The PDK used here is ASAP7 with modified .lib files: the timing, capacitance and power values were changed, while the .lef, .gds and wire RC files are unchanged. All results below are for the modified .lib, and differ from what the original PDK gives.

`src/rtl/cdc_handshake_arbiter.sv`:
```
// -----------------------------------------------------------------------------
// cdc_handshake_arbiter
//
// Source-domain controller that shares one 4-phase req/ack CDC channel between
// N_REQ requesters. A round-robin arbiter picks an owner, the owner's data word
// is captured and held on o_xfer_data, and the full 4-phase handshake is run
// against an acknowledge that is already synchronized into i_clk. Completion
// (or an abort after TIMEOUT_CYCLES without ack) is reported to the owner.
//
// Ports:
//   i_clk        source-domain clock
//   i_rst        asynchronous reset, active-high
//   i_req        per-requester level request, held until that requester's o_done
//   i_data       flat data, slice k = i_data[k*DATA_WIDTH +: DATA_WIDTH]
//   o_grant      one-hot channel owner (registered)
//   o_done       one-cycle completion pulse to the owner
//   o_timeout    one-cycle pulse with o_done when the transfer was aborted
//   o_xfer_req   4-phase request toward the destination domain (registered)
//   o_xfer_data  captured word, stable from grant until ack returns low
//   i_xfer_ack   destination acknowledge, already synchronized to i_clk
//   o_busy       high whenever the controller is not idle
// -----------------------------------------------------------------------------
module cdc_handshake_arbiter #(
  parameter int N_REQ          = 4,
  parameter int DATA_WIDTH     = 8,
  parameter int TIMEOUT_CYCLES = 16
) (
  input  logic                        i_clk,
  input  logic                        i_rst,
  input  logic [N_REQ-1:0]            i_req,
  input  logic [N_REQ*DATA_WIDTH-1:0] i_data,
  output logic [N_REQ-1:0]            o_grant,
  output logic [N_REQ-1:0]            o_done,
  output logic                        o_timeout,
  output logic                        o_xfer_req,
  output logic [DATA_WIDTH-1:0]       o_xfer_data,
  input  logic                        i_xfer_ack,
  output logic                        o_busy
);

  localparam int PTR_W     = (N_REQ > 1) ? $clog2(N_REQ) : 1;
  localparam int CNT_W_RAW = $clog2(TIMEOUT_CYCLES + 1);
  localparam int CNT_W     = (CNT_W_RAW > 0) ? CNT_W_RAW : 1;
  localparam bit TO_EN     = (TIMEOUT_CYCLES != 0);

  // Counter value seen on the TIMEOUT_CYCLES-th edge in REQ_WAIT (it is
  // cleared at grant, so edge k sees k-1).
  localparam logic [CNT_W-1:0] TO_LAST  = CNT_W'((TIMEOUT_CYCLES > 0) ? TIMEOUT_CYCLES - 1 : 0);
  localparam logic [CNT_W-1:0] CNT_SAT  = CNT_W'(TIMEOUT_CYCLES);
  localparam logic [PTR_W:0]   N_REQ_X  = (PTR_W + 1)'(N_REQ);
  localparam logic [PTR_W-1:0] PTR_LAST = PTR_W'(N_REQ - 1);

  typedef enum logic [1:0] {
    ST_IDLE,
    ST_REQ_WAIT,
    ST_ACK_WAIT,
    ST_DONE
  } state_t;

  // Registers
  state_t                r_state;
  logic [N_REQ-1:0]      r_grant;
  logic [N_REQ-1:0]      r_done;
  logic                  r_timeout;
  logic                  r_xfer_req;
  logic [DATA_WIDTH-1:0] r_xfer_data;
  logic [CNT_W-1:0]      r_cnt;
  logic                  r_abort;
  logic [PTR_W-1:0]      r_ptr;
  logic [PTR_W-1:0]      r_owner;

  // Next-state values
  state_t                w_state_next;
  logic [N_REQ-1:0]      w_grant_next;
  logic [N_REQ-1:0]      w_done_next;
  logic                  w_timeout_next;
  logic                  w_xfer_req_next;
  logic [DATA_WIDTH-1:0] w_xfer_data_next;
  logic [CNT_W-1:0]      w_cnt_next;
  logic                  w_abort_next;
  logic [PTR_W-1:0]      w_ptr_next;
  logic [PTR_W-1:0]      w_owner_next;

  // Arbitration
  logic [DATA_WIDTH-1:0] w_slice [N_REQ];
  logic [2*N_REQ-1:0]    w_req_dbl;
  logic [N_REQ-1:0]      w_req_rot;
  logic                  w_found;
  logic [PTR_W-1:0]      w_win_off;
  logic [PTR_W:0]        w_win_sum;
  logic [PTR_W:0]        w_win_diff;
  logic [PTR_W-1:0]      w_win_idx;
  logic [N_REQ-1:0]      w_win_onehot;
  logic [PTR_W-1:0]      w_ptr_inc;

  // Doubling the request vector turns "scan upward from the pointer with
  // wrap" into a plain lowest-set-bit search on a rotated window.
  assign w_req_dbl = {i_req, i_req};
  assign w_req_rot = w_req_dbl[r_ptr +: N_REQ];

  always_comb begin
    w_found   = 1'b0;
    w_win_off = '0;
    for (int k = 0; k < N_REQ; k++) begin
      if (!w_found && w_req_rot[k]) begin
        w_found   = 1'b1;
        w_win_off = PTR_W'(k);
      end
    end
  end

  // Map the offset in the rotated window back to an absolute index.
  assign w_win_sum  = {1'b0, r_ptr} + {1'b0, w_win_off};
  assign w_win_diff = w_win_sum - N_REQ_X;
  assign w_win_idx  = (w_win_sum >= N_REQ_X) ? w_win_diff[PTR_W-1:0] : w_win_sum[PTR_W-1:0];

  assign w_ptr_inc  = (r_owner == PTR_LAST) ? '0 : r_owner + 1'b1;

  genvar gi;
  generate
    for (gi = 0; gi < N_REQ; gi++) begin : g_req
      assign w_slice[gi]      = i_data[gi*DATA_WIDTH +: DATA_WIDTH];
      assign w_win_onehot[gi] = (w_win_idx == PTR_W'(gi));
    end
  endgenerate

  // State register
  always_ff @(posedge i_clk or posedge i_rst) begin
    if (i_rst) begin
      r_state     <= ST_IDLE;
      r_grant     <= '0;
      r_done      <= '0;
      r_timeout   <= 1'b0;
      r_xfer_req  <= 1'b0;
      r_xfer_data <= '0;
      r_cnt       <= '0;
      r_abort     <= 1'b0;
      r_ptr       <= '0;
      r_owner     <= '0;
    end else begin
      r_state     <= w_state_next;
      r_grant     <= w_grant_next;
      r_done      <= w_done_next;
      r_timeout   <= w_timeout_next;
      r_xfer_req  <= w_xfer_req_next;
      r_xfer_data <= w_xfer_data_next;
      r_cnt       <= w_cnt_next;
      r_abort     <= w_abort_next;
      r_ptr       <= w_ptr_next;
      r_owner     <= w_owner_next;
    end
  end

  // Next-state and output logic
  always_comb begin
    w_state_next     = r_state;
    w_grant_next     = r_grant;
    w_done_next      = '0;
    w_timeout_next   = 1'b0;
    w_xfer_req_next  = r_xfer_req;
    w_xfer_data_next = r_xfer_data;
    w_cnt_next       = r_cnt;
    w_abort_next     = r_abort;
    w_ptr_next       = r_ptr;
    w_owner_next     = r_owner;

    case (r_state)
      ST_IDLE: begin
        if (w_found) begin
          w_grant_next     = w_win_onehot;
          w_xfer_data_next = w_slice[w_win_idx];
          w_xfer_req_next  = 1'b1;
          w_cnt_next       = '0;
          w_owner_next     = w_win_idx;
          w_state_next     = ST_REQ_WAIT;
        end
      end

      ST_REQ_WAIT: begin
        // An ack arriving on the timeout edge wins over the abort.
        if (i_xfer_ack) begin
          w_xfer_req_next = 1'b0;
          w_state_next    = ST_ACK_WAIT;
        end else if (TO_EN && (r_cnt == TO_LAST)) begin
          w_xfer_req_next = 1'b0;
          w_abort_next    = 1'b1;
          w_state_next    = ST_ACK_WAIT;
        end else if (r_cnt != CNT_SAT) begin
          w_cnt_next = r_cnt + 1'b1;
        end
      end

      ST_ACK_WAIT: begin
        // No timeout here: a stuck-high ack intentionally parks the block.
        if (!i_xfer_ack) begin
          w_done_next    = r_grant;
          w_timeout_next = r_abort;
          w_state_next   = ST_DONE;
        end
      end

      ST_DONE: begin
        w_grant_next = '0;
        w_abort_next = 1'b0;
        w_ptr_next   = w_ptr_inc;
        w_state_next = ST_IDLE;
      end

      default: begin
        w_state_next = ST_IDLE;
      end
    endcase
  end

  assign o_grant     = r_grant;
  assign o_done      = r_done;
  assign o_timeout   = r_timeout;
  assign o_xfer_req  = r_xfer_req;
  assign o_xfer_data = r_xfer_data;
  assign o_busy      = (r_state != ST_IDLE);

endmodule

```
`config.mk`:
```
export PLATFORM = asap7
export DESIGN_NAME = cdc_handshake_arbiter
export DESIGN_NICKNAME = d
export VERILOG_FILES = /design/src/rtl/cdc_handshake_arbiter.sv
export SDC_FILE = /design/constraint.sdc
export NUM_CORES = 1
export LEC_CHECK = 0
export BC_NLDM_LIB_FILES = /design/modified/asap7sc7p5t_AO_RVT_FF_nldm_211120.lib /design/modified/asap7sc7p5t_INVBUF_RVT_FF_nldm_220122.lib /design/modified/asap7sc7p5t_OA_RVT_FF_nldm_211120.lib /design/modified/asap7sc7p5t_SIMPLE_RVT_FF_nldm_211120.lib /design/modified/asap7sc7p5t_SEQ_RVT_FF_nldm_220123.lib
export BUFFER_PORTS_ARGS = -buffer_cell BUFx2_ASAP7_75t_R
export CAP_MARGIN = 20
export CORE_MARGIN = 1
export CORE_UTILIZATION = 45
export CORNER = BC
export DETAILED_ROUTE_END_ITERATION = 8
export HOLD_SLACK_MARGIN = 2.0
export PLACE_DENSITY_LB_ADDON = 0.3
export RECOVER_POWER = 50
export SETUP_SLACK_MARGIN = 50.0
export SLEW_MARGIN = 20
export SYNTH_ARGS = -nofsm -noshare
export SYNTH_HDL_FRONTEND = slang
export SYNTH_SLANG_ARGS = --single-unit
```
`constraint.sdc`:
```
# times in ps, capacitances in fF
create_clock -name i_clk -period 260 [get_ports i_clk]
set_input_delay 13 -clock i_clk [delete_from_list [all_inputs] [get_ports i_clk]]
set_output_delay 13 -clock i_clk [all_outputs]
set_load 2 [all_outputs]
```
`asap7_excerpts/config.mk`:
```
# Excerpt of asap7/config.mk
# The design's config.mk overrides what is set with ?=.
export DONT_USE_CELLS          = *x1p*_ASAP7* *xp*_ASAP7*
export DONT_USE_CELLS          += SDF* ICG*
export PLACE_DENSITY ?= 0.60
export MIN_ROUTING_LAYER       ?= M2
export MIN_CLK_ROUTING_LAYER   ?= M4
export MAX_ROUTING_LAYER       ?= M7
```
`asap7_excerpts/tech.lef`:
```
# Excerpt of asap7/lef/asap7_tech_1x_201209.lef
LAYER M1
  TYPE ROUTING ;
  DIRECTION VERTICAL ;
  PITCH 0.036 ;
  WIDTH 0.018 ;
END M1
LAYER M2
  TYPE ROUTING ;
  DIRECTION HORIZONTAL ;
  WIDTH 0.018 ;
  PITCH 0.045 0.036 ;
END M2
LAYER M3
  TYPE ROUTING ;
  DIRECTION VERTICAL ;
  PITCH 0.036 ;
  WIDTH 0.018 ;
END M3
LAYER M4
  TYPE ROUTING ;
  DIRECTION HORIZONTAL ;
  PITCH 0.048 ;
  WIDTH 0.024 ;
END M4
LAYER M5
  TYPE ROUTING ;
  DIRECTION VERTICAL ;
  PITCH 0.048 ;
  WIDTH 0.024 ;
END M5
LAYER M6
  TYPE ROUTING ;
  DIRECTION HORIZONTAL ;
  PITCH 0.064 ;
  WIDTH 0.032 ;
END M6
LAYER M7
  TYPE ROUTING ;
  DIRECTION VERTICAL ;
  PITCH 0.064 ;
  WIDTH 0.032 ;
  TYPE ROUTING ;
  DIRECTION VERTICAL ;
END M7
# Excerpt of asap7/lef/asap7sc7p5t_28_R_1x_220121a.lef
SITE asap7sc7p5t
  CLASS CORE ;
  SIZE 0.054 BY 0.270 ;
END asap7sc7p5t
```
`asap7_excerpts/setRC.tcl`:
```
# Excerpt of asap7/setRC.tcl
# Resistance in kohm and capacitance in fF, per um of wire. Final timing uses extracted values instead.
set_layer_rc -layer M2 -resistance 4.62311E-02 -capacitance 1.84542E-01
set_layer_rc -layer M3 -resistance 3.63251E-02 -capacitance 1.53955E-01
set_layer_rc -layer M4 -resistance 2.03083E-02 -capacitance 1.89434E-01
set_layer_rc -layer M5 -resistance 1.93005E-02 -capacitance 1.71593E-01
set_layer_rc -layer M6 -resistance 1.18619E-02 -capacitance 1.76146E-01
set_layer_rc -layer M7 -resistance 1.25311E-02 -capacitance 1.47030E-01
set_wire_rc -signal -resistance 3.23151E-02 -capacitance 1.73323E-01
set_wire_rc -clock -resistance 5.13971E-02 -capacitance 1.44549E-01
```
`asap7_excerpts/modified/cells.lib`:
```
/* modified .lib: these are not the original PDK's values */
/* Excerpt of the modified library that the flow read. Cells: for some kinds of gate, the type with
   the most total area after synthesis of the first run. Some cells of the worst setup path after
   layout of the first run are included. Delay tables are given for some arcs of that path, cut to
   the rows and columns near its slews and loads. Of an arc's conditions, only those that set its
   delay on the path are kept. Further tables are examples, with their first few index points only.
   All files have the units and conditions of the first. Everything else is left out. */
/* /design/modified/asap7sc7p5t_AO_RVT_FF_nldm_211120.lib (modified) */
library (asap7sc7p5t_AO_RVT_FF_nldm_211120) {
  delay_model : table_lookup;
  capacitive_load_unit (1,ff);
  leakage_power_unit : "1pW";
  time_unit : "1ps";
  voltage_unit : "1V";
  input_threshold_pct_fall : 50;
  input_threshold_pct_rise : 50;
  nom_voltage : 0.77;
  output_threshold_pct_fall : 50;
  output_threshold_pct_rise : 50;
  slew_lower_threshold_pct_fall : 10;
  slew_lower_threshold_pct_rise : 10;
  slew_upper_threshold_pct_fall : 90;
  slew_upper_threshold_pct_rise : 90;
  lu_table_template (delay_template_7x7_x1) {
    variable_1 : input_net_transition;
    variable_2 : total_output_net_capacitance;
  }
  power_lut_template (power_template_7x7_x1) {
    variable_1 : input_transition_time;
    variable_2 : total_output_net_capacitance;
  }
  cell (AO21x1_ASAP7_75t_R) {
    area : 0.08748;
    leakage_power () {
      value : 46.7486;
    }
    pin (Y) {
      direction : output;
      function : "(A1 * A2) + (B)";
      max_capacitance : 46.08;
      timing () {
        related_pin : "B";
        timing_sense : positive_unate;
        timing_type : combinational;
        when : "(!A1 * A2)";
        cell_rise (delay_template_7x7_x1) {
          index_1 ("20, 40, 80, 160");
          index_2 ("0.72, 1.44");
          values ( \
            "11.0231, 12.7218", \
            "13.268, 14.9741", \
            "16.0588, 17.8351", \
            "19.3334, 21.2702" \
          );
        }
      }
      internal_power () {
        related_pin : "B";
        when : "(!A1 * !A2)";
        rise_power (power_template_7x7_x1) {
          index_1 ("5, 10");
          index_2 ("0.72, 1.44, 2.88");
          values ( \
            "0.0759834, 0.079558, 0.082658", \
            "0.072335, 0.0752764, 0.078485" \
          );
        }
      }
    }
    pin (A1) {
      direction : input;
      capacitance : 0.564207;
      rise_capacitance : 0.564207;
      fall_capacitance : 0.556553;
    }
    pin (A2) {
      direction : input;
      capacitance : 0.577097;
      rise_capacitance : 0.577097;
      fall_capacitance : 0.576941;
    }
    pin (B) {
      direction : input;
      capacitance : 0.577361;
      rise_capacitance : 0.570404;
      fall_capacitance : 0.577361;
    }
  }
}
/* /design/modified/asap7sc7p5t_INVBUF_RVT_FF_nldm_220122.lib (modified) */
library (asap7sc7p5t_INVBUF_RVT_FF_nldm_211120) {
  lu_table_template (delay_template_7x7_x1) {
    variable_1 : input_net_transition;
    variable_2 : total_output_net_capacitance;
  }
  cell (BUFx2_ASAP7_75t_R) {
    area : 0.0729;
    pin (Y) {
      direction : output;
      function : "A";
      max_capacitance : 92.16;
      timing () {
        related_pin : "A";
        timing_sense : positive_unate;
        timing_type : combinational;
        cell_rise (delay_template_7x7_x1) {
          index_1 ("5, 10");
          index_2 ("1.44, 2.88");
          values ( \
            "12.1913, 14.3885", \
            "13.6562, 15.8478" \
          );
        }
      }
    }
    pin (A) {
      direction : input;
      capacitance : 0.536649;
      rise_capacitance : 0.536649;
      fall_capacitance : 0.536337;
    }
  }
  cell (BUFx6f_ASAP7_75t_R) {
    area : 0.1458;
    leakage_power () {
      value : 260.93;
    }
    pin (Y) {
      direction : output;
      function : "A";
      max_capacitance : 184.32;
    }
    pin (A) {
      direction : input;
      capacitance : 1.23984;
      rise_capacitance : 1.23984;
      fall_capacitance : 1.23655;
    }
  }
  cell (INVx1_ASAP7_75t_R) {
    area : 0.04374;
    leakage_power () {
      value : 17.9389;
    }
    pin (Y) {
      direction : output;
      function : "!A";
      max_capacitance : 46.08;
      timing () {
        related_pin : "A";
        timing_sense : negative_unate;
        timing_type : combinational;
        cell_rise (delay_template_7x7_x1) {
          index_1 ("40, 80");
          index_2 ("1.44, 2.88");
          values ( \
            "17.3864, 24.228", \
            "23.4929, 32.6129" \
          );
        }
      }
    }
    pin (A) {
      direction : input;
      capacitance : 0.820459;
      rise_capacitance : 0.820414;
      fall_capacitance : 0.820459;
    }
  }
}
/* /design/modified/asap7sc7p5t_OA_RVT_FF_nldm_211120.lib (modified) */
library (asap7sc7p5t_OA_RVT_FF_nldm_211120) {
  lu_table_template (delay_template_7x7_x1) {
    variable_1 : input_net_transition;
    variable_2 : total_output_net_capacitance;
  }
  power_lut_template (power_template_7x7_x1) {
    variable_1 : input_transition_time;
    variable_2 : total_output_net_capacitance;
  }
  cell (OA211x2_ASAP7_75t_R) {
    area : 0.11664;
    pin (Y) {
      direction : output;
      function : "(A1 * B * C) + (A2 * B * C)";
      max_capacitance : 92.16;
      timing () {
        related_pin : "A1";
        timing_sense : positive_unate;
        timing_type : combinational;
        cell_rise (delay_template_7x7_x1) {
          index_1 ("5, 10");
          index_2 ("1.44, 2.88, 5.76");
          values ( \
            "16.4551, 18.907, 22.9565", \
            "17.6619, 20.0324, 24.1013" \
          );
        }
      }
    }
    pin (A1) {
      direction : input;
      capacitance : 0.465403;
      rise_capacitance : 0.46151;
      fall_capacitance : 0.465403;
    }
    pin (A2) {
      direction : input;
      capacitance : 0.49056;
      rise_capacitance : 0.490258;
      fall_capacitance : 0.49056;
    }
    pin (B) {
      direction : input;
      capacitance : 0.375835;
      rise_capacitance : 0.375835;
      fall_capacitance : 0.37005;
    }
    pin (C) {
      direction : input;
      capacitance : 0.384644;
      rise_capacitance : 0.384644;
      fall_capacitance : 0.377662;
    }
  }
  cell (OA21x2_ASAP7_75t_R) {
    area : 0.10206;
    leakage_power () {
      value : 65.1162;
    }
    pin (Y) {
      direction : output;
      function : "(A1 * B) + (A2 * B)";
      max_capacitance : 92.16;
      internal_power () {
        related_pin : "B";
        when : "(!A1 * A2)";
        rise_power (power_template_7x7_x1) {
          index_1 ("5, 10, 20");
          index_2 ("1.44, 2.88");
          values ( \
            "0.174669, 0.182752", \
            "0.169923, 0.17747", \
            "0.166097, 0.171497" \
          );
        }
      }
    }
    pin (A1) {
      direction : input;
      capacitance : 0.531787;
      rise_capacitance : 0.524703;
      fall_capacitance : 0.531787;
    }
    pin (A2) {
      direction : input;
      capacitance : 0.557701;
      rise_capacitance : 0.557701;
      fall_capacitance : 0.557642;
    }
    pin (B) {
      direction : input;
      capacitance : 0.547236;
      rise_capacitance : 0.547236;
      fall_capacitance : 0.541157;
    }
  }
}
/* /design/modified/asap7sc7p5t_SIMPLE_RVT_FF_nldm_211120.lib (modified) */
library (asap7sc7p5t_SIMPLE_RVT_FF_nldm_250407) {
  lu_table_template (delay_template_7x7) {
    variable_1 : input_net_transition;
    variable_2 : total_output_net_capacitance;
  }
  cell (AND3x1_ASAP7_75t_R) {
    area : 0.08748;
    cell_leakage_power : 52.2307;
    leakage_power () {
      value : 52.2307;
    }
    pin (Y) {
      direction : output;
      function : "(A * B * C)";
      max_capacitance : 46.08;
      timing () {
        related_pin : "A";
        timing_sense : positive_unate;
        timing_type : combinational;
        cell_rise (delay_template_7x7) {
          index_1 ("5, 10");
          index_2 ("0.72, 1.44");
          values ( \
            "14.5913, 16.9628", \
            "15.7546, 18.1128" \
          );
        }
      }
    }
    pin (A) {
      direction : input;
      capacitance : 0.666388;
      rise_capacitance : 0.66547;
      fall_capacitance : 0.666388;
    }
    pin (B) {
      direction : input;
      capacitance : 0.624696;
      rise_capacitance : 0.624696;
      fall_capacitance : 0.613302;
    }
    pin (C) {
      direction : input;
      capacitance : 0.658325;
      rise_capacitance : 0.658325;
      fall_capacitance : 0.646148;
    }
  }
  cell (NAND2x1_ASAP7_75t_R) {
    area : 0.08748;
    cell_leakage_power : 37.2416;
    leakage_power () {
      value : 37.2416;
    }
    pin (Y) {
      direction : output;
      function : "(!A) + (!B)";
      max_capacitance : 46.08;
      timing () {
        related_pin : "A";
        timing_sense : negative_unate;
        timing_type : combinational;
        cell_fall (delay_template_7x7) {
          index_1 ("10, 20");
          index_2 ("1.44, 2.88, 5.76, 11.52");
          values ( \
            "9.17502, 12.5059, 19.0467, 32.0417", \
            "10.6985, 14.5004, 21.295, 34.3332" \
          );
        }
      }
    }
    pin (A) {
      direction : input;
      capacitance : 1.30557;
      rise_capacitance : 1.30557;
      fall_capacitance : 1.26483;
    }
    pin (B) {
      direction : input;
      capacitance : 1.30747;
      rise_capacitance : 1.30552;
      fall_capacitance : 1.30747;
    }
  }
  cell (NOR2x1_ASAP7_75t_R) {
    area : 0.08748;
    cell_leakage_power : 42.2031;
    leakage_power () {
      value : 42.2031;
    }
    pin (Y) {
      direction : output;
      function : "(!A * !B)";
      max_capacitance : 46.08;
      timing () {
        related_pin : "A";
        timing_sense : negative_unate;
        timing_type : combinational;
        cell_rise (delay_template_7x7) {
          index_1 ("5, 10");
          index_2 ("0.72, 1.44, 2.88");
          values ( \
            "5.49154, 7.02048, 10.0109", \
            "6.47794, 8.05568, 11.061" \
          );
        }
      }
    }
    pin (A) {
      direction : input;
      capacitance : 1.06765;
      rise_capacitance : 1.0317;
      fall_capacitance : 1.06765;
    }
    pin (B) {
      direction : input;
      capacitance : 1.08211;
      rise_capacitance : 1.08211;
      fall_capacitance : 1.08019;
    }
  }
  cell (OR3x1_ASAP7_75t_R) {
    area : 0.08748;
    cell_leakage_power : 42.956;
    leakage_power () {
      value : 42.956;
    }
    pin (Y) {
      direction : output;
      function : "(A) + (B) + (C)";
      max_capacitance : 46.08;
      timing () {
        related_pin : "A";
        timing_sense : positive_unate;
        timing_type : combinational;
        cell_rise (delay_template_7x7) {
          index_1 ("5, 10, 20");
          index_2 ("0.72, 1.44, 2.88");
          values ( \
            "10.5847, 12.7901, 16.9237", \
            "12.0757, 14.2839, 18.4256", \
            "14.1124, 16.3524, 20.5508" \
          );
        }
      }
    }
    pin (A) {
      direction : input;
      capacitance : 0.817119;
      rise_capacitance : 0.817119;
      fall_capacitance : 0.815584;
    }
    pin (B) {
      direction : input;
      capacitance : 0.766484;
      rise_capacitance : 0.751825;
      fall_capacitance : 0.766484;
    }
    pin (C) {
      direction : input;
      capacitance : 0.807835;
      rise_capacitance : 0.791454;
      fall_capacitance : 0.807835;
    }
  }
  cell (TIEHIx1_ASAP7_75t_R) {
    area : 0.04374;
    cell_leakage_power : 0.743768;
    leakage_power () {
      value : 0.743768;
    }
    pin (H) {
      direction : output;
      function : "1";
    }
  }
  cell (XNOR2x2_ASAP7_75t_R) {
    area : 0.16038;
    cell_leakage_power : 129.667;
    leakage_power () {
      value : 129.667;
    }
    pin (Y) {
      direction : output;
      function : "(A * B) + (!A * !B)";
      max_capacitance : 92.16;
      timing () {
        related_pin : "A";
        timing_sense : non_unate;
        timing_type : combinational;
        cell_rise (delay_template_7x7) {
          index_1 ("5, 10");
          index_2 ("1.44, 2.88, 5.76");
          values ( \
            "21.5647, 23.9228, 28.1564", \
            "22.7663, 25.13, 29.3594" \
          );
        }
      }
    }
    pin (A) {
      direction : input;
      capacitance : 1.24458;
      rise_capacitance : 1.2372;
      fall_capacitance : 1.24458;
    }
    pin (B) {
      direction : input;
      capacitance : 1.16649;
      rise_capacitance : 1.16649;
      fall_capacitance : 1.05595;
    }
  }
}
/* /design/modified/asap7sc7p5t_SEQ_RVT_FF_nldm_220123.lib (modified) */
library (asap7sc7p5t_SEQ_RVT_FF_nldm_220123) {
  lu_table_template (delay_template_7x7) {
    variable_1 : input_net_transition;
    variable_2 : total_output_net_capacitance;
  }
  power_lut_template (passive_power_template_7x1) {
    variable_1 : input_transition_time;
  }
  cell (DFFASRHQNx1_ASAP7_75t_R) {
    area : 0.37908;
    leakage_power () {
      value : 139.19;
    }
    pin (QN) {
      direction : output;
      function : "IQN";
      max_capacitance : 46.08;
      timing () {
        related_pin : "CLK";
        timing_sense : non_unate;
        timing_type : rising_edge;
        cell_fall (delay_template_7x7) {
          index_1 ("5, 10, 20");
          index_2 ("2.88, 5.76, 11.52");
          values ( \
            "54.7052, 65.9762, 84.1531", \
            "56.5046, 67.7721, 85.9483", \
            "59.7859, 71.0541, 89.2271" \
          );
        }
      }
    }
    pin (CLK) {
      direction : input;
      capacitance : 0.493089;
      rise_capacitance : 0.493089;
      fall_capacitance : 0.492899;
      internal_power () {
        when : "(!D * !RESETN * !SETN * !QN)";
        rise_power (passive_power_template_7x1) {
          index_1 ("5, 10");
          values ( \
            "0.16725, 0.16483" \
          );
        }
      }
    }
    pin (D) {
      direction : input;
      capacitance : 0.61096;
      rise_capacitance : 0.61096;
      fall_capacitance : 0.608101;
    }
    pin (RESETN) {
      direction : input;
      capacitance : 0.786851;
      rise_capacitance : 0.786851;
      fall_capacitance : 0.784297;
    }
    pin (SETN) {
      direction : input;
      capacitance : 1.14117;
      rise_capacitance : 1.13887;
      fall_capacitance : 1.14117;
    }
    ff (IQN,IQNN) {
      clear : "!SETN";
      clocked_on : "CLK";
      next_state : "!D";
      preset : "!RESETN";
    }
  }
}
```
The following results are with the modified .lib, not the original.
# Use of the excerpt's cells after synthesis of the first run

Cells by type:

| cell type        | number | area (um^2) |
|---|---|---|
| DFFASRHQNx1      | 30     | 11.372 |
| AO21x1           | 23     | 2.012 |
| OA21x2           | 15     | 1.531 |
| NAND2x1          | 16     | 1.400 |
| INVx1            | 31     | 1.356 |
| OA211x2          | 11     | 1.283 |
| BUFx6f           | 8      | 1.166 |
| NOR2x1           | 11     | 0.962 |
| BUFx2            | 8      | 0.583 |
| AND3x1           | 5      | 0.437 |
| OR3x1            | 5      | 0.437 |
| XNOR2x2          | 2      | 0.321 |
| TIEHIx1          | 1      | 0.044 |
| other types (16) | 42     | 5.307 |
| total            | 208    | 28.212 |

# Slew, load and delay along the final worst setup path of the first run

Loads are pin plus wire capacitance. Wire resistance can move a delay away from a plain table lookup.

Path type: flip-flop to flip-flop
Launch clock arrival: 33.8 ps

Arc by arc:

| cell type   | arc     | edges      | wire delay to the input (ps) | input transition (ps) | fanout | load (fF) | arc delay (ps) | output arrival (ps) |
|---|---|---|---|---|---|---|---|---|
| DFFASRHQNx1 | CLK->QN | rise->fall | 0.0                          | 19.1                  | 5      | 4.23      | 64.7           | 98.4 |
| INVx1       | A->Y    | fall->rise | 0.2                          | 40.8                  | 2      | 1.54      | 17.9           | 116.6 |
| BUFx3       | A->Y    | rise->rise | 0.1                          | 21.8                  | 11     | 7.53      | 21.1           | 137.8 |
| NAND2x1     | A->Y    | rise->fall | 0.2                          | 17.8                  | 2      | 3.41      | 15.1           | 153.2 |
| NAND2x2     | B->Y    | fall->rise | 0.4                          | 21.7                  | 12     | 9.69      | 25.7           | 179.2 |
| AO21x1      | B->Y    | rise->rise | 0.9                          | 40.3                  | 1      | 0.53      | 12.8           | 193.0 |
| OA211x2     | A1->Y   | rise->rise | 0.0                          | 6.2                   | 1      | 0.77      | 15.6           | 208.6 |
| BUFx2       | A->Y    | rise->rise | 0.1                          | 6.9                   | 1      | 0.94      | 11.9           | 220.6 |

Arrival time: 220.7 ps
Required time: 280.1 ps
Slack: 59.4 ps

The following results are with the modified .lib, not the original.
==> results.txt, run 1 <==
----------------------------------------------------
[Timing]
  Finish-stage setup viols ... 0
  Transition time of the tightest slew-check pin ... 97.1 ps
  Setup tns final ... 0 ps
  Post-Route Skew ... 2.72 ps
  Post-route worst setup slack ... 59.4 ps
  Final period utilization ... 77.2%
  Max Clock Freq ... 4980 MHz
  Hold violation total from the final report ... 0
  Final Max Tran Viols ... 0
  Setup repair after global routing missed its margin ... no
  Worst slew margin relative to its limit ... 69.7%
  Hold WS ... 3.28 ps
  Minimum period implied by the final worst setup slack ... 201 ps

[Routing]
  Total number of vias ... between 2,000 and 2,500
  Total DRC errors in the routed layout ... 0
  DRT iter0 DRCs ... 48
  Sum of routed wire length over all layers ... 562 um
  Detail-routed net length per standard cell ... 1.56 um
  Number of nets with antenna violations after routing ... 0
  Detailed-router iteration count before antenna repair ... 2
  Per-cell via count in the routed design ... 5.97

[Floorplanning]
  Horiz. Die Dim ... 9.92 um
  Overall die area ... 98.3 um^2
  # rows ... 29
  Initial Util ... 45.7%
  Vertical die dimension ... ~9.9 um
  Ports placed on the boundary ... 58
  Total core area ... 61.7 um^2

[Finish]
  Most common library cell in the layout ignoring fill and taps ... BUFx2_ASAP7_75t_R
  Filler cells ... 339
  Net count of the finished layout ... 341
  Fraction of final layout cells with drive strength greater than 1 ... 42.4%
  Post-layout instance area ... 35.2 um^2
  Highest-count cells in the layout ignoring fill and taps ... 80 x BUFx2_ASAP7_75t_R, 31 x INVx1_ASAP7_75t_R, 30 x DFFASRHQNx1_ASAP7_75t_R, 30 x TIEHIx1_ASAP7_75t_R, 23 x AO21x1_ASAP7_75t_R
  Antenna Diode Count ... 0
  Layout overhead on the synthesized area ... 24.7%

[Synthesis]
  Sequential-to-total area share from yosys stat ... approximately two fifths
  Avg Synthesized Cell Area ... about 0.14 um^2
  Post-synth design cell area ... 28.2 um^2
  Yosys Warn Count ... 1
  Cell count after synthesis ... roughly 210
  Synth unique cells ... 29
  Flops & latches, synth ... 30

[Clock tree]
  CTS buffer count ... 5
  # clock sinks ... 30
  Clock tree buffer depth ... 2
  H-Tree Level Count ... 2
  TritonCTS clock tree ... done
  Master cell of the clock root buffer ... BUFx2_ASAP7_75t_R
  Post-CTS setup buffer count ... 0
  Clock transition time at the flip-flop clock pins of the worst setup and hold paths ... roughly 20 ps
  Insertion delay of the later-clocked pin in the worst-skew pair ... 34 ps

[Outcome]
  Status ... finished, final reports clean

[Critical path]
  Critical path class ... reg2reg
  Crit-path cells ... INVx1 > BUFx3 > NAND2x1 > NAND2x2 > AO21x1 > OA211x2 > BUFx2
  Highest fanout seen on the critical path ... 12
  Critical Path AT ... 221 ps
  Endpoint type of the worst setup path ... flip-flop
  Critical path's slowest cell ... DFFASRHQNx1_ASAP7_75t_R
  Type of element launching the critical path ... flip-flop
  Required time of the critical path ... ~280 ps
  Peak per-stage delay on the critical path ... 65 ps
  Number of buffer and inverter instances along the worst setup path ... 3
  Cell class contributing the biggest share of worst-path delay ... flip-flops

[GRT]
  GRT Util Overall ... 7.16%
  Global-route wire length before repair ... 896 um
  Number of global-route vias before repair ... 2,052
  GR Overflow Total ... 0
  Pin count of the biggest net entering global routing ... 31

[Worst hold path]
  Path type of the worst min-delay path ... in2reg

[Placement]
  Post-Place Setup Slack ... between 50 and 60 ps
  Number of buffer cells added on primary ports ... 57
  Gp weighted congestion ... 0.575
  Half-perimeter wire length of the detailed placement result ... 429 um
  Placed standard-cell area ... ~33 um^2

[Power and ir drop]
  Pwr dens ... 21,600 nW/um^2
  VDD IR max ... between 4 and 5 mV
  Static power due to leakage ... 0.0117 uW

[Flow run]
  Max Cap Viol ... 0

----------------------------------------------------
-- final cells by class --
class | instances | area, um^2 | area share [%]
timing repair buffer | 79 | 5.82 | 16.5
multi-input combinational | 125 | 13.2 | 37.4
sequential | 30 | 11.4 | 32.3
clock inverter | 2 | 0.117 | 0.332
tap | 58 | 1.69 | 4.81
tie | 30 | 1.31 | 3.73
inverter | 31 | 1.36 | 3.85
clock buffer | 5 | 0.365 | 1.04
-- flip-flops by register name, summed over array words and instances, names as in the netlist --
register     count
o_xfer_data      8
r_cnt            5
o_done           4
o_grant          4
r_owner          2
r_ptr            2
r_state          2
o_timeout        1
o_xfer_req       1
r_abort          1
-- cells by family after synthesis --
group / Yosys count / share of synthesized area (%)
flops: 30 / 40.3
simple gates: 50 / 16.5
compound gates: 73 / 28.7
xor+xnor: 2 / 1.14
buf+inv: 52 / 13.2
other cells: 1 / 0.155
-- timing repair --
action,in CTS,in global routing
resized for setup,0,2
hold buffers,16,1
hold endpoints to repair,39,1
setup endpoints to repair,0,9
-- tightest hold or removal path, delay by kind of cell --
family                 cells  cell delay (ps)
AOI/OAI and AO/OA          2               16
buffers and inverters      2               24
-- through the flow --
stage	util, %	cells	total power [uW]
3_3_place_gp	54.1	336	635
4_1_cts	56.8	359	760
2_1_floorplan	-	237	662
5_1_grt	57.0	360	798
3_5_place_dp	54.1	336	640
6_report	57.0	360	760
-- synthesized netlist by cell type (all sizes together) --
cell	n	area, um^2
NOR2	11	0.962
BUF	21	2.36
DFFASRHQN	30	11.4
AOI22	2	0.292
AND3	5	0.437
AO221	10	1.46
OR4	3	0.321
AO22	3	0.408
OR2	4	0.350
OA211	11	1.28
NAND2	16	1.40
TIEHI	1	0.0437
OR3	5	0.437
NAND3	1	0.292
AND4	1	0.102
AO21	24	2.11
AND2	4	0.350
INV	31	1.36
OA21	15	1.53
AOI21	5	0.583
AOI221	1	0.204
XNOR2	2	0.321
OAI21	2	0.233
-- path summary, 6_finish.rpt --
| kind | start | to | slack [ps] | depth (start not counted) |
|---|---|---|---|---|
| hold / removal | i_xfer_ack | r_state[0]$_DFFE_PP0P_ | 3 | 4 |
| max in group asynchronous | i_rst | r_ptr[1]$_DFFE_PP0P_ | 222 | 4 |
| min in group asynchronous | i_rst | o_done[0]$_DFF_PP0_ | 11 | 4 |
| hold reg to reg | o_grant[2]$_DFFE_PP0P_ | o_done[2]$_DFF_PP0_ | 42 | 1 |
| setup reg to reg | r_ptr[1]$_DFFE_PP0P_ | o_xfer_data[3]$_DFFE_PP0P_ | 59 | 7 |
| setup / recovery | r_ptr[1]$_DFFE_PP0P_ | o_xfer_data[3]$_DFFE_PP0P_ | 59 | 7 |
-- power by group --
group | leakage (uW) | internal (uW) | switching [uW]
sequential | 0.00244 | 118 | 63.8
clock | 0.000253 | 24.9 | 58.9
combinational | 0.00898 | 221 | 273
-- routing by layer --
layer	up-vias	GRT usage (%)	wire length, um
M6	0	0	0
M5	0	3.41	41
M3	128	14.0	273
M7	-	0	0
M4	41	2.77	55
M1	856	-	-
M2	1124	15.1	193
Note: power is estimated with default switching activity, not from simulation.
==> run 2: changes to the inputs <==
==> constraint.sdc (replaced) <==
# times in ps, capacitances in fF
create_clock -name i_clk -period 205 [get_ports i_clk]
set_input_delay 10.25 -clock i_clk [delete_from_list [all_inputs] [get_ports i_clk]]
set_output_delay 10.25 -clock i_clk [all_outputs]
set_load 2 [all_outputs]
The following results are with the modified .lib, not the original.
==> run 2 against run 1 <==
Global-route usage up 0.68 points. Design area grew 9.9%. Non-clock buffer count grew 32. Via count is 15% higher. Critical endpoint is now o_xfer_data[5]$_DFFE_PP0P_. Largest cell class unchanged. Largest power group unchanged.
==> results.txt, run 2 (synthesis results as in run 1) <==
----------------------------------------------------
[Critical path]
  Critical Path AT ... 200 ps
  Critical path class ... reg2reg
  Number of buffer and inverter instances along the worst setup path ... 2
  Startpoint of the worst-slack reg-to-reg timing path ... r_ptr[1]$_DFFE_PP0P_
  Crit Reg-Reg Endpoint ... o_xfer_data[5]$_DFFE_PP0P_
  Highest fanout seen on the critical path ... 5
  Most repeated library cell on the critical path ... BUFx3_ASAP7_75t_R
  Peak per-stage delay on the critical path ... 57 ps
  Register-to-Register Setup Slack ... roughly 26 ps
  Required time of the critical path ... 226 ps
  Crit-path cells ... BUFx3 > NOR2x1 > AO22x2 > AOI221x1 > BUFx3 > AO21x1 > OA211x2
  Cell class contributing the biggest share of worst-path delay ... compound AO/OA/AOI/OAI gates
  Cell depth of the worst flop-to-flop path ... 7
  Endpoint type of the worst setup path ... flip-flop
  Critical path's slowest cell ... DFFASRHQNx1_ASAP7_75t_R
  Type of element launching the critical path ... flip-flop

[Clock tree]
  TritonCTS clock tree ... done
  Master cell of the clock root buffer ... BUFx2_ASAP7_75t_R
  Clock transition time at the flip-flop clock pins of the worst setup and hold paths ... 20 ps
  Insertion delay of the later-clocked pin in the worst-skew pair ... 34 ps
  Clock tree buffer depth ... 2
  H-Tree Level Count ... 2
  CTS buffer count ... 5
  # clock sinks ... 30

[Power and ir drop]
  Total power draw ... 1060 uW
  VDD IR max ... around 6.4 mV
  Pwr dens ... 27,300 nW/um^2
  Static power due to leakage ... 0.0146 uW

[Routing]
  Sum of routed wire length over all layers ... between 600 and 700 um
  Per-cell via count in the routed design ... 6.24
  M4 Wirelength ... 82 um
  Wire length on M2 ... 214 um
  Total number of vias ... 2,465
  Detailed-router iteration count before antenna repair ... 4
  Number of nets with antenna violations after routing ... 0
  Detail-routed net length per standard cell ... 1.62 um
  DRT iter0 DRCs ... 93
  M3 wire length ... 301 um
  Total DRC errors in the routed layout ... 0

[GRT]
  Global-route wire length before repair ... 994 um
  GR Overflow Total ... 0
  GRT Util Overall ... 7.84%
  Pin count of the biggest net entering global routing ... 19
  Number of global-route vias before repair ... 2,267

[Timing]
  Setup tns final ... 0 ps
  Hold violation total from the final report ... 0
  Hold WS ... around 4.4 ps
  Max Clock Freq ... 5580 MHz
  Post-Route Skew ... 2.16 ps
  Setup repair after global routing missed its margin ... yes
  Worst slew margin relative to its limit ... between 70% and 80%
  Final Max Tran Viols ... 0
  Minimum period implied by the final worst setup slack ... 179 ps
  Final period utilization ... 87.5%
  Finish-stage setup viols ... 0
  Transition time of the tightest slew-check pin ... 84.7 ps

[Finish]
  Filler cells ... 357
  Area of the multi-input gates ... 13.5 um^2
  Most common library cell in the layout ignoring fill and taps ... BUFx2_ASAP7_75t_R
  Area occupied by registers ... 11.4 um^2
  Antenna Diode Count ... 0
  Highest-count cells in the layout ignoring fill and taps ... 91 x BUFx2_ASAP7_75t_R, 30 x DFFASRHQNx1_ASAP7_75t_R, 30 x TIEHIx1_ASAP7_75t_R
  Flip-flop count of the largest register after layout ... 8
  Layout overhead on the synthesized area ... 37.1%
  Fraction of final layout cells with drive strength greater than 1 ... 49.6%
  Net count of the finished layout ... around 380

[Floorplanning]
  Initial Util ... around 46%
  Vertical die dimension ... a little under 10 um
  # rows ... 29
  Total core area ... around 62 um^2
  Horiz. Die Dim ... 9.92 um
  Ports placed on the boundary ... 58
  Overall die area ... 98.3 um^2

[Outcome]
  Status ... finished, final reports clean

[Flow run]
  Max Cap Viol ... 0

[Placement]
  Gp weighted congestion ... 0.580
  Half-perimeter wire length of the detailed placement result ... approximately 440 um
  Number of buffer cells added on primary ports ... 57

[Worst hold path]
  Endpoint with the worst hold slack ... r_abort$_DFFE_PP0P_
  Path type of the worst min-delay path ... in2reg
  Start point of the worst min-delay path ... i_xfer_ack
  Depth of the worst hold-timing path ... 4

----------------------------------------------------
-- run 2: cell count changes in the layout (fill, tap and decap cells not counted), moves of 2 or more --
cell and change:
BUFx6f_ASAP7_75t_R +4, BUFx2_ASAP7_75t_R +11, AO221x2_ASAP7_75t_R +2, INVx1_ASAP7_75t_R -3, BUFx3_ASAP7_75t_R +18
-- run 2: layer usage --
| layer | global-route usage [%] | vias up |
|---|---|---|
| M2 | 17.0 | 1275 |
| M7 | 0 | - |
| M5 | 3.54 | 2 |
| M3 | 15.1 | 209 |
| M6 | 0 | 0 |
| M4 | 2.94 | 46 |
| M1 | - | 933 |
-- run 2: worst max-delay path by stage --
stage	from	endpoint	slack [ps]	cells after the start
floorplan	r_cnt[1]$_DFFE_PP0P_	r_cnt[1]$_DFFE_PP0P_	11	6
global route	r_ptr[1]$_DFFE_PP0P_	o_xfer_data[3]$_DFFE_PP0P_	22	7
CTS	r_ptr[0]$_DFFE_PP0P_	o_grant[2]$_DFFE_PP0P_	26	6
global placement	r_ptr[1]$_DFFE_PP0P_	o_xfer_data[6]$_DFFE_PP0P_	13	5
detailed placement	r_ptr[1]$_DFFE_PP0P_	o_xfer_data[2]$_DFFE_PP0P_	10	5
finish	r_ptr[1]$_DFFE_PP0P_	o_xfer_data[5]$_DFFE_PP0P_	26	7
-- run 2: worst register-to-register path, delay by kind of cell (launching register included) --
family / cells / stage delay [ps]
compound gates: 4 / 64
buf+inv: 2 / 38
flops: 1 / 57
simple gates: 1 / 8
-- run 2: through the flow --
step           std cells  area [um^2]  util (%)  setup WS, ps
6_report             395         38.7      62.6          25.7
5_1_grt              395         38.7      62.6          22.0
4_1_cts              387         37.9      61.3          26.2
3_5_place_dp         344         34.3      55.5          10.0
3_3_place_gp         344         34.3      55.5          13.1
2_1_floorplan        237         29.7         -          11.3
-- run 2: repair_timing --
action | in CTS | in global routing
pin swaps | 16 | 9
setup endpoints to repair | 20 | 26
hold buffers | 22 | 5
cloned | 2 | 0
setup buffers | 11 | 3
resized for setup | 5 | 7
hold endpoints to repair | 23 | 5
-- run 2: cell type report --
type	instances	share of cell area [%]
clock inverter	1	0.151
clock buffer	7	1.43
sequential	30	29.4
tap	58	4.37
tie	30	3.39
timing repair buffer	111	22.5
inverter	31	3.70
multi-input combinational	127	35.0
-- run 2: power breakdown --
group | internal [uW] | leakage, uW | switching, uW
Sequential | 150 | 0.00244 | 59.8
Clock | 45.6 | 0.000366 | 77.8
Combinational | 328 | 0.0118 | 395
Total | 523 | 0.0146 | 533
==> run 3: changes to the inputs <==
--- a/config.mk
+++ b/config.mk
@@ -9,7 +9,7 @@
 export BUFFER_PORTS_ARGS = -buffer_cell BUFx2_ASAP7_75t_R
 export CAP_MARGIN = 20
 export CORE_MARGIN = 1
-export CORE_UTILIZATION = 45
+export CORE_UTILIZATION = 40
 export CORNER = BC
 export DETAILED_ROUTE_END_ITERATION = 8
 export HOLD_SLACK_MARGIN = 2.0
The following results are with the modified .lib, not the original.
==> run 3 against run 2 <==
Global-route usage fell by 0.33 points. Critical path type unchanged. Sequential cell count did not move. Fmax is 1.1% higher. Critical endpoint is now o_grant[0]$_DFFE_PP0P_. Sequential share of layout area decreased by 0.21 points. Hold slack worse by 0.44 ps. Wire length grew 2.0%. Core utilization decreased by 5.2 points. Setup slack improved by 1.9 ps.
==> results.txt, run 3 (synthesis results as in run 1) <==
----------------------------------------------------
[Outcome]
  Status ... finished, final reports clean

[Clock tree]
  Clock transition time at the flip-flop clock pins of the worst setup and hold paths ... ~20 ps
  # clock sinks ... 30
  Clock tree buffer depth ... 2
  CTS buffer count ... 5
  Master cell of the clock root buffer ... BUFx2_ASAP7_75t_R
  H-Tree Level Count ... 2
  Insertion delay of the later-clocked pin in the worst-skew pair ... about 34 ps
  TritonCTS clock tree ... done

[GRT]
  Number of global-route vias before repair ... 2,349
  Pin count of the biggest net entering global routing ... 31
  GR Overflow Total ... 0
  GRT Util Overall ... under 10%
  Global-route wire length before repair ... 1.05 mm

[Finish]
  Flip-flop count of the largest register after layout ... 8
  Layout overhead on the synthesized area ... 38.0%
  Non-filler cells, final ... 398
  Most common library cell in the layout ignoring fill and taps ... BUFx2_ASAP7_75t_R
  Filler cells ... 403
  Highest-count cells in the layout ignoring fill and taps ... 88 x BUFx2_ASAP7_75t_R, 30 x DFFASRHQNx1_ASAP7_75t_R, 30 x TIEHIx1_ASAP7_75t_R
  Net count of the finished layout ... roughly 380
  Post-layout instance area ... 38.9 um^2
  Fraction of final layout cells with drive strength greater than 1 ... 49.7%
  Antenna Diode Count ... 0

[Routing]
  Detail-routed net length per standard cell ... 1.64 um
  Per-cell via count in the routed design ... 6.28
  Sum of routed wire length over all layers ... ~650 um
  Total DRC errors in the routed layout ... 0
  Detailed-router iteration count before antenna repair ... 4
  Number of nets with antenna violations after routing ... 0
  DRT iter0 DRCs ... 63
  Total number of vias ... 2,499

[Critical path]
  Type of element launching the critical path ... flip-flop
  Critical path startpoint ... r_ptr[0]$_DFFE_PP0P_
  Startpoint of the worst-slack reg-to-reg timing path ... r_ptr[0]$_DFFE_PP0P_
  Critical path class ... reg2reg
  Cell depth of the worst flop-to-flop path ... 7
  Critical Path AT ... 196 ps
  Crit-path cells ... BUFx3 > AO21x1 > NAND2x1 > NAND2x2 > BUFx6f > OR3x1 > AOI21x1
  Required time of the critical path ... 224 ps
  Highest fanout seen on the critical path ... 7
  Endpoint type of the worst setup path ... flip-flop
  Peak per-stage delay on the critical path ... between 50 and 60 ps
  Critical path's slowest cell ... DFFASRHQNx1_ASAP7_75t_R

[Floorplanning]
  # rows ... 30
  Initial Util ... approximately two fifths
  Vertical die dimension ... 10.4 um
  Horiz. Die Dim ... 10.4 um
  Total core area ... 67.8 um^2
  Overall die area ... 108 um^2
  Ports placed on the boundary ... 58

[Power and ir drop]
  Total power draw ... 1070 uW
  Static power due to leakage ... 0.0147 uW
  Pwr dens ... 27,500 nW/um^2
  VDD IR max ... just under 8 mV

[Timing]
  Hold violation total from the final report ... 0
  Transition time of the tightest slew-check pin ... 98.3 ps
  Worst slew margin relative to its limit ... 69.3%
  Finish-stage setup viols ... 0
  Post-route worst setup slack ... 27.6 ps
  Final period utilization ... 86.6%
  Max Clock Freq ... 5640 MHz
  Final Max Tran Viols ... 0
  Setup repair after global routing missed its margin ... yes
  Minimum period implied by the final worst setup slack ... 177 ps
  Post-Route Skew ... around 3 ps
  Setup tns final ... 0 ps

[Placement]
  Number of buffer cells added on primary ports ... 57
  Post-Place Setup Slack ... ~8.3 ps
  Gp weighted congestion ... 0.525
  Half-perimeter wire length of the detailed placement result ... approximately 450 um
  Placed standard-cell area ... 34.2 um^2
  Dpl cells ... 345

[Flow run]
  Max Cap Viol ... 0

[Worst hold path]
  Start point of the worst min-delay path ... i_data[16]
  Path type of the worst min-delay path ... in2reg
  Depth of the worst hold-timing path ... 3

----------------------------------------------------
[run 3: where the power goes]
| part | total, uW | internal, uW | leakage [uW] | switching [uW] |
|---|---|---|---|---|
| Clock | 116 | 41.2 | 0.000331 | 75.3 |
| Sequential | 209 | 150 | 0.00244 | 58.9 |
| Combinational | 747 | 344 | 0.0119 | 403 |
| Total | 1070 | 535 | 0.0147 | 537 |
[run 3: metal layers]
layer | wire [um] | track usage, %
M7 | 0 | 0
M6 | 0 | 0
M5 | 46 | 3.73
M4 | 72 | 2.25
M3 | 301 | 14.1
M2 | 233 | 16.8
[run 3: critical path, delay by kind of cell, from the launching register on]
family | cells | cell delay [ps]
AOI/OAI and AO/OA | 2 | 21
buffers and inverters | 2 | 33
and+or+nand+nor | 3 | 50
DFF | 1 | 57
[run 3: through the flow]
stage / hold WS (ps) / utilization (%)
floorplan: 13.2 / -
global placement: 29.7 / 50.4
detailed placement: 29.8 / 50.4
CTS: 2.05 / 56.2
global route: 2.42 / 57.4
finish: 3.92 / 57.4
[run 3: area by class of cell]
type / count / area, um^2 / share of cell area, %
multi-input cells: 128 / 13.7 / 35.2
flip-flops and latches: 30 / 11.4 / 29.2
repair buffers: 112 / 8.82 / 22.7
well taps: 60 / 1.75 / 4.49
inverters: 31 / 1.43 / 3.67
tie cells: 30 / 1.31 / 3.37
clock buffers: 6 / 0.481 / 1.24
clock inverters: 1 / 0.0729 / 0.187
[run 3: worst paths after layout]
path,endpoint,slack [ps]
hold / removal,o_xfer_data[0]$_DFFE_PP0P_,4
setup reg to reg,o_grant[0]$_DFFE_PP0P_,28
hold reg to reg,o_done[0]$_DFF_PP0_,41
setup / recovery,o_grant[0]$_DFFE_PP0P_,28
min in group asynchronous,o_done[2]$_DFF_PP0_,8
max in group asynchronous,r_state[0]$_DFFE_PP0P_,170
[run 3: repair_timing]
action,4_1_cts,5_1_grt
pin swaps,11,17
setup endpoints to repair,26,20
hold endpoints to repair,46,4
cloned,2,1
resized for setup,10,1
hold buffers,21,4
setup buffers,14,4
